### src/rtl/adder_32bit_seq.sv
// Serial 32-bit adder: processes CHUNK_W bits per cycle through an IDLE/ADD/DONE
// sequencer, then reports sum, unsigned carry-out and signed overflow with a done pulse.
module adder_32bit_seq #(
  parameter int unsigned CHUNK_W = 8
) (
  input  logic        clk,
  input  logic        rst,
  input  logic        start,
  input  logic [32:1] a,
  input  logic [32:1] b,
  output logic [32:1] y,
  output logic        cout,
  output logic        ovf,
  output logic        busy,
  output logic        done
);

  localparam int unsigned DATA_W     = 32;
  localparam int unsigned NUM_CHUNKS = DATA_W / CHUNK_W;
  localparam int unsigned IDX_W      = (NUM_CHUNKS > 1) ? $clog2(NUM_CHUNKS) : 1;
  localparam int unsigned SHIFT_W    = 6;
  localparam int unsigned SUM_W      = CHUNK_W + 1;

  localparam logic [IDX_W-1:0]  LAST_IDX   = IDX_W'(NUM_CHUNKS - 1);
  localparam logic [DATA_W:1]   CHUNK_MASK = DATA_W'((33'(1) << CHUNK_W) - 33'(1));

  // Reject chunk widths that do not evenly tile the 32-bit word.
  if (!(CHUNK_W == 1 || CHUNK_W == 2 || CHUNK_W == 4 ||
        CHUNK_W == 8 || CHUNK_W == 16 || CHUNK_W == 32)) begin : g_bad_chunk_w
    $error("adder_32bit_seq: CHUNK_W must be one of 1, 2, 4, 8, 16, 32");
  end

  typedef enum logic [1:0] {
    IDLE = 2'd0,
    ADD  = 2'd1,
    DONE = 2'd2
  } state_t;

  state_t state_q;
  state_t state_d;

  logic [DATA_W:1]  opa_q;
  logic [DATA_W:1]  opb_q;
  logic             carry_q;
  logic [IDX_W-1:0] idx_q;

  logic [DATA_W:1]  opa_d;
  logic [DATA_W:1]  opb_d;
  logic             carry_d;
  logic [IDX_W-1:0] idx_d;
  logic [DATA_W:1]  y_d;
  logic             cout_d;
  logic             ovf_d;
  logic             busy_d;
  logic             done_d;

  logic [SHIFT_W-1:0] shift_c;
  logic [CHUNK_W-1:0] a_chunk_c;
  logic [CHUNK_W-1:0] b_chunk_c;
  logic [SUM_W-1:0]   sum_c;
  logic [DATA_W:1]    y_merge_c;
  logic               last_c;
  logic               accept_c;

  // Chunk slice and partial sum for the current index.
  always_comb begin
    shift_c   = SHIFT_W'(idx_q) * SHIFT_W'(CHUNK_W);
    a_chunk_c = CHUNK_W'(opa_q >> shift_c);
    b_chunk_c = CHUNK_W'(opb_q >> shift_c);
    sum_c     = SUM_W'(a_chunk_c) + SUM_W'(b_chunk_c) + SUM_W'(carry_q);
    y_merge_c = (y & ~(CHUNK_MASK << shift_c)) |
                (DATA_W'(sum_c[CHUNK_W-1:0]) << shift_c);
    last_c    = (idx_q == LAST_IDX);
    accept_c  = start && (state_q != ADD);
  end

  // State register.
  always_ff @(posedge clk) begin
    if (rst) begin
      state_q <= IDLE;
    end else begin
      state_q <= state_d;
    end
  end

  // Next-state logic.
  always_comb begin
    state_d = state_q;
    case (state_q)
      IDLE:    if (start) state_d = ADD;
      ADD:     if (last_c) state_d = DONE;
      DONE:    state_d = start ? ADD : IDLE;
      default: state_d = IDLE;
    endcase
  end

  // Output / datapath next values.
  always_comb begin
    opa_d   = opa_q;
    opb_d   = opb_q;
    carry_d = carry_q;
    idx_d   = idx_q;
    y_d     = y;
    cout_d  = cout;
    ovf_d   = ovf;
    busy_d  = (state_d == ADD);
    done_d  = (state_d == DONE);

    if (accept_c) begin
      opa_d   = a;
      opb_d   = b;
      carry_d = 1'b0;
      idx_d   = '0;
      y_d     = '0;
      cout_d  = 1'b0;
      ovf_d   = 1'b0;
    end else if (state_q == ADD) begin
      y_d     = y_merge_c;
      carry_d = sum_c[CHUNK_W];
      idx_d   = idx_q + IDX_W'(1);
      if (last_c) begin
        // Overflow uses the final sum MSB being written this cycle.
        cout_d = sum_c[CHUNK_W];
        ovf_d  = (opa_q[DATA_W] == opb_q[DATA_W]) && (y_merge_c[DATA_W] != opa_q[DATA_W]);
      end
    end
  end

  // Datapath and output registers.
  always_ff @(posedge clk) begin
    if (rst) begin
      opa_q   <= '0;
      opb_q   <= '0;
      carry_q <= 1'b0;
      idx_q   <= '0;
      y       <= '0;
      cout    <= 1'b0;
      ovf     <= 1'b0;
      busy    <= 1'b0;
      done    <= 1'b0;
    end else begin
      opa_q   <= opa_d;
      opb_q   <= opb_d;
      carry_q <= carry_d;
      idx_q   <= idx_d;
      y       <= y_d;
      cout    <= cout_d;
      ovf     <= ovf_d;
      busy    <= busy_d;
      done    <= done_d;
    end
  end

endmodule
### config.mk
export PLATFORM = ihp-sg13g2
export DESIGN_NAME = adder_32bit_seq
export DESIGN_NICKNAME = d
export VERILOG_FILES = /design/src/rtl/adder_32bit_seq.sv
export SDC_FILE = /design/constraint.sdc
export NUM_CORES = 1
export LEC_CHECK = 0
export BUFFER_PORTS_ARGS = -buffer_cell sg13g2_buf_2
export CORE_UTILIZATION = 50
export DETAILED_ROUTE_END_ITERATION = 7
export GPL_ROUTABILITY_DRIVEN = 0
export PLACE_DENSITY = 0.73
export SYNTH_ARGS = -nofsm -noshare
export SYNTH_HDL_FRONTEND = slang
export SYNTH_SLANG_ARGS = --single-unit
export TNS_END_PERCENT = 100
### constraint.sdc
create_clock -name clk -period 4.9 [get_ports clk]
set_input_delay 0.98 -clock clk [delete_from_list [all_inputs] [get_ports clk]]
set_output_delay 0.98 -clock clk [all_outputs]
set_load 0.01 [all_outputs]
Word-level counts from Yosys, hierarchy flattened
Cells that the tools add are included.

cells by class
  $add $sub $neg = 3
  equal/unequal tests = 8
  shift-type cells = 4
  mux-type cells = 4
  bitwise operators = 3
  reduce and logical (&&, ||, !) cells = 5

operators by type and width
  kind                  number
  $shr 32x5->8          2
  $and 32x32->32        1
  $not 32->32           1
  $or 32x32->32         1
  $shl 8x5->32          1
  $shl 8x5->32 const A  1
  $add 8x8->9           1
  $add 9x1->9           1
  $eq 2x2->1 const B    3
  $pmux 2 s3            1
  $eq 2x1->1 const B    2
  $mux 2                2
  $add 2x1->2 const B   1
  $logic_and 1x1->1     2
  $logic_not 2->1       1
  $ne 2x1->1 const B    1
  $reduce_and 2->1      1
  $reduce_or 2->1       1
  $eq 1x1->1            1
  $mux 1                1
  $ne 1x1->1            1

storage, ports and cells
  register bits after elaboration = 105
  input port bits = 67
  output and inout bits = 36
  word-level logic and storage cells = 37

Longest topological paths before layout
  depth in word-level cells = 7
  gate-level depth with buffers = 11
  depth with buffers taken out = 8

Worst setup path before layout
No wires, ideal clock.

  kind = input port to flip-flop
  start = in rst
  end = reg y[25] (netlist bit)
  setup time = 117 ps
  arrival = 1635 ps
  data required time = 4783 ps
  setup slack = 3148 ps
  stages = 6
  buffers on the path = 2
  cell sequence = buf_1 nand2b_1 buf_1 nor2_1 a22oi_1 inv_1

on the way
  cells in the longest elaborated chain, start to end = 1

RTL lines
  what                              RTL line  text
  from (decl)                       7         input logic rst,
  $reduce_or 2->1 (no source line)  n/a
  to (signal assigned)              146       y <= y_d;
  to (decl)                         11        output logic [32:1] y,

Every way passes these cells.
A chain may end at the register's enable or synchronous reset.

Final worst setup path
  start = reg idx_q[0]
  end = reg y[24] (netlist bit)

on the way
  cells in the longest elaborated chain, start to end = 5
  elaborated cells between the ends (all ways) = 9
  classes of those cells = add/sub (2); shift (4); bitwise (3)

RTL lines
  what                                    RTL line  text
  from (decl)                             45        logic [IDX_W-1:0] idx_q;
  from (signal assigned)                  145       idx_q <= idx_d;
  $shr 32x5->8, on equally long branches  68, 69
  $add 8x8->9                             70        sum_c = SUM_W'(a_chunk_c) + SUM_W'(b_chunk_c) + SUM_W'(carry_q);
  $add 9x1->9                             70
  $shl 8x5->32                            72        (DATA_W'(sum_c[CHUNK_W-1:0]) << shift_c);
  $or 32x32->32 *                         71        y_merge_c = (y & ~(CHUNK_MASK << shift_c)) |

Every way passes the cells marked *; elsewhere a longest branch is shown, timed or not.

==> impl_results.md <==
- Outcome: complete, but fails checks
- Failing checks: fanout limit
- Resized Gates After CTS: 0
- Ys flop type: dfrbpq_1
- Sequential area share after synthesis: 55.3%
- Post-Synthesis Cells: 525
- Final WL: 17,500 µm
- Synth-to-Final Area Change: 22.5%
- Reg power frac: 66.0%
- Gr usage total: 8.50%
- Drt via density: 5.40
- Logic pwr share: 8.5%
- Core area: 17,800 µm²
- Hold Violations, Final: 0
- P_int: 1.50 mW
- Metal2 Wirelength: 9300 µm
- Worst-margin pin slew: 401 ps
- Final setup violation count: 0
- Placed cell count: 735
- Cell taking the most area after synthesis: dfrbpq_1
- GR Overflow Total: 0
- Antenna-violating nets left: 0
- Final setup TNS: 0 ps
- Sw Pwr: 311 µW
- Number of global-route vias before repair: 4,338
- # Max-Cap Violations: 0
- Total power: 1.81 mW
- Die Width: 170 µm
- TritonRoute pass-1 iters: 4
- Post-detail-place hpwl: 14,400 µm
- Largest net degree at the start of global routing: 17
- Post-route cell area: 11,200 µm²
- Setup Buffers After CTS: 0
- Number of fill cells: 917
- H-tree Lvls: 4
- Total CTS buffers: 17
- Die Y: 170 µm
- Global-route wire length before repair: 27,800 µm
- Share of layout cells above drive strength 1: 15.9%
- Crit path DAT: 2650 ps
- Routed wire length per instance: 23.0 µm
- Clock group share of total power: 25.5%
- Slew HR: 84.0%
- Metal4 wire len: 600 µm
- Clock period minus worst slack: 2440 ps
- Worst vdd ir: 2.29 mV
- Starting Density: 51.3%
- Inserted Diodes: 0
- Synth Warn #: 1
- Metal3 Routed Length: 7620 µm
- CTS clk-pin slew, worst paths: 40 ps
- IO Port Bufs: 102
- Post-CTS Hold Buffers: 0
- Power Density: 162 nW/µm²
- Startpoint types: flop
- Clock latency on the worst-skew pair: 340 ps
- CP Class: reg2reg
- Worst Path Max Fanout: 7
- CTS tree: done
- Max-slew violations: 0
- WP data required: 5110 ps
- Top sig layer: Metal4
- N_taps: 0
- Yosys reg bits: 103
- Root Driver: buf_4
- Switching Fraction: 17.2%
- I/O Pins: 103
- CP Capture Type: flop
- Placed Area: 10,700 µm²
- Clk sinks: 103
- Footprint of the multi-input gates: 3660 µm²
- Hold Path Class: reg2reg
- Max clock buf depth: 2
- Post-Layout Cell Count: 761
- Top-area cell type share of the netlist area: 55.3%
- Max-fanout violation count: 1
- FP Rows: 35
- Leak: 465 nW
- DRC viols: 0
- Die area: 28,900 µm²
- Register area: 5050 µm²
- Unrepaired setup endpoints after global routing: false
- Starting DRT DRC Count: 175
- Syn Area/Cell: 17.4 µm²
- # nets final: 821
- Detailed-route via count: 4,106
- Post-synthesis cell area: 9130 µm²
- Period utilization: 49.7%
- Most area-consuming cells after synthesis: dfrbpq_1, nand2_1, a21oi_1, mux4_1, buf_1
- Antenna violations before repair: 0
- Clk_skew: 5.99 ps
- Fmax: 0.410 GHz
- Unique masters post-synth: 27
==> cell usage after synthesis, types with 3 or more instances <==
cell and number:
mux4_1 16, nand2_1 169, xor2_1 4, inv_1 9, and2_1 4, dfrbpq_1 103
nand3_1 8, nor2b_1 3, buf_1 33, o21ai_1 20, or2_1 3, xnor2_1 13
a22oi_1 6, nand2b_1 4, nor2_1 18, a21oi_1 91, nor3_1 8
==> kinds of logic (layout without fill, tap and decap cells) <==
logic type             count (synthesis)  in the layout  synth area share (%)
AND/OR/NAND/NOR                      218            218                  18.0
multiplexers                          17             17                  6.88
buffers and inverters                 47            181                  4.57
flip-flops                           103            103                  55.3
XOR/XNOR                              17             17                  2.70
other                                  1            103                0.0795
AO/OA/AOI/OAI                        122            122                  12.5
==> layout make-up <==
cell class                 instances  share of cell area, %
sequential                       103                   45.1
tie                              103                   6.68
clock buffer                      17                   3.50
multi-input combinational        374                   32.7
clock inverter                     9                  0.438
timing repair buffer             146                   11.1
inverter                           9                  0.438
==> final timing paths <==
check,start,endpoint,slack [ps],cells past startpoint
max,idx_q[0],y[24],2460,10
min,y[28],y[28],290,2
max reg2reg,idx_q[0],y[24],2460,10
min reg2reg,y[28],y[28],290,2
==> power by group through the flow <==
stage	clock (mW)	sequential (mW)	combinational [mW]
5_1_grt	0.504	1.19	0.173
6_report	0.460	1.19	0.154
4_1_cts	0.469	1.19	0.154
3_3_place_gp	0	1.20	0.149
2_1_floorplan	0	1.20	0.107
3_5_place_dp	0	1.21	0.154
==> through the flow <==
| stage | hold WS (ps) | worst slack [ps] | util [%] |
|---|---|---|---|
| floorplan | 277 | 3150 | - |
| global placement | 278 | 2570 | 60.4 |
| detailed placement | 277 | 2480 | 60.4 |
| CTS | 288 | 2460 | 62.9 |
| global route | 305 | 2270 | 62.9 |
| finish | 285 | 2460 | 62.9 |
==> layer usage <==
| metal | track usage [%] | vias up |
|---|---|---|
| Metal2 | 21.7 | 1813 |
| Metal4 | 0.221 | 0 |
| Metal1 | - | 2217 |
| Metal5 | 0 | - |
| Metal3 | 13.1 | 76 |
==> cells in the final DEF, fill, tap and decap left out <==
cell type and n:
or2_1 3, buf_2 102, nor2b_1 3, buf_1 44, a221oi_1 1, dfrbpq_1 103, tiehi 103, mux4_1 16
buf_8 16, a21o_2 1, and3_1 1, a21o_1 2, xnor2_1 13, o21ai_1 20, nand2b_1 4, mux2_1 1
nand3_1 8, buf_4 1, inv_1 18, a22oi_1 6, a21oi_2 1, a21oi_1 91, xor2_1 4, and2_1 4
nor2_1 18, nand2_1 169, nor3_1 8
==> state kept, by name (all words and copies together) (netlist names) <==
| name | count |
|---|---|
| y | 32 |
| opa_q | 32 |
| opb_q | 32 |
| carry_q | 1 |
| idx_q | 2 |
| ovf | 1 |
| state_q | 2 |
| cout | 1 |
==> critical path, stage by stage (launching register included) <==
cell and delay [ps]:
dfrbpq_1 230, buf_1 280, buf_1 360, mux4_1 380, a22oi_1 150, a221oi_1 130
o21ai_1 230, a21o_1 130, nand3_1 150, xnor2_1 180, a21oi_1 100
Note: power is estimated with default switching activity, not from simulation.
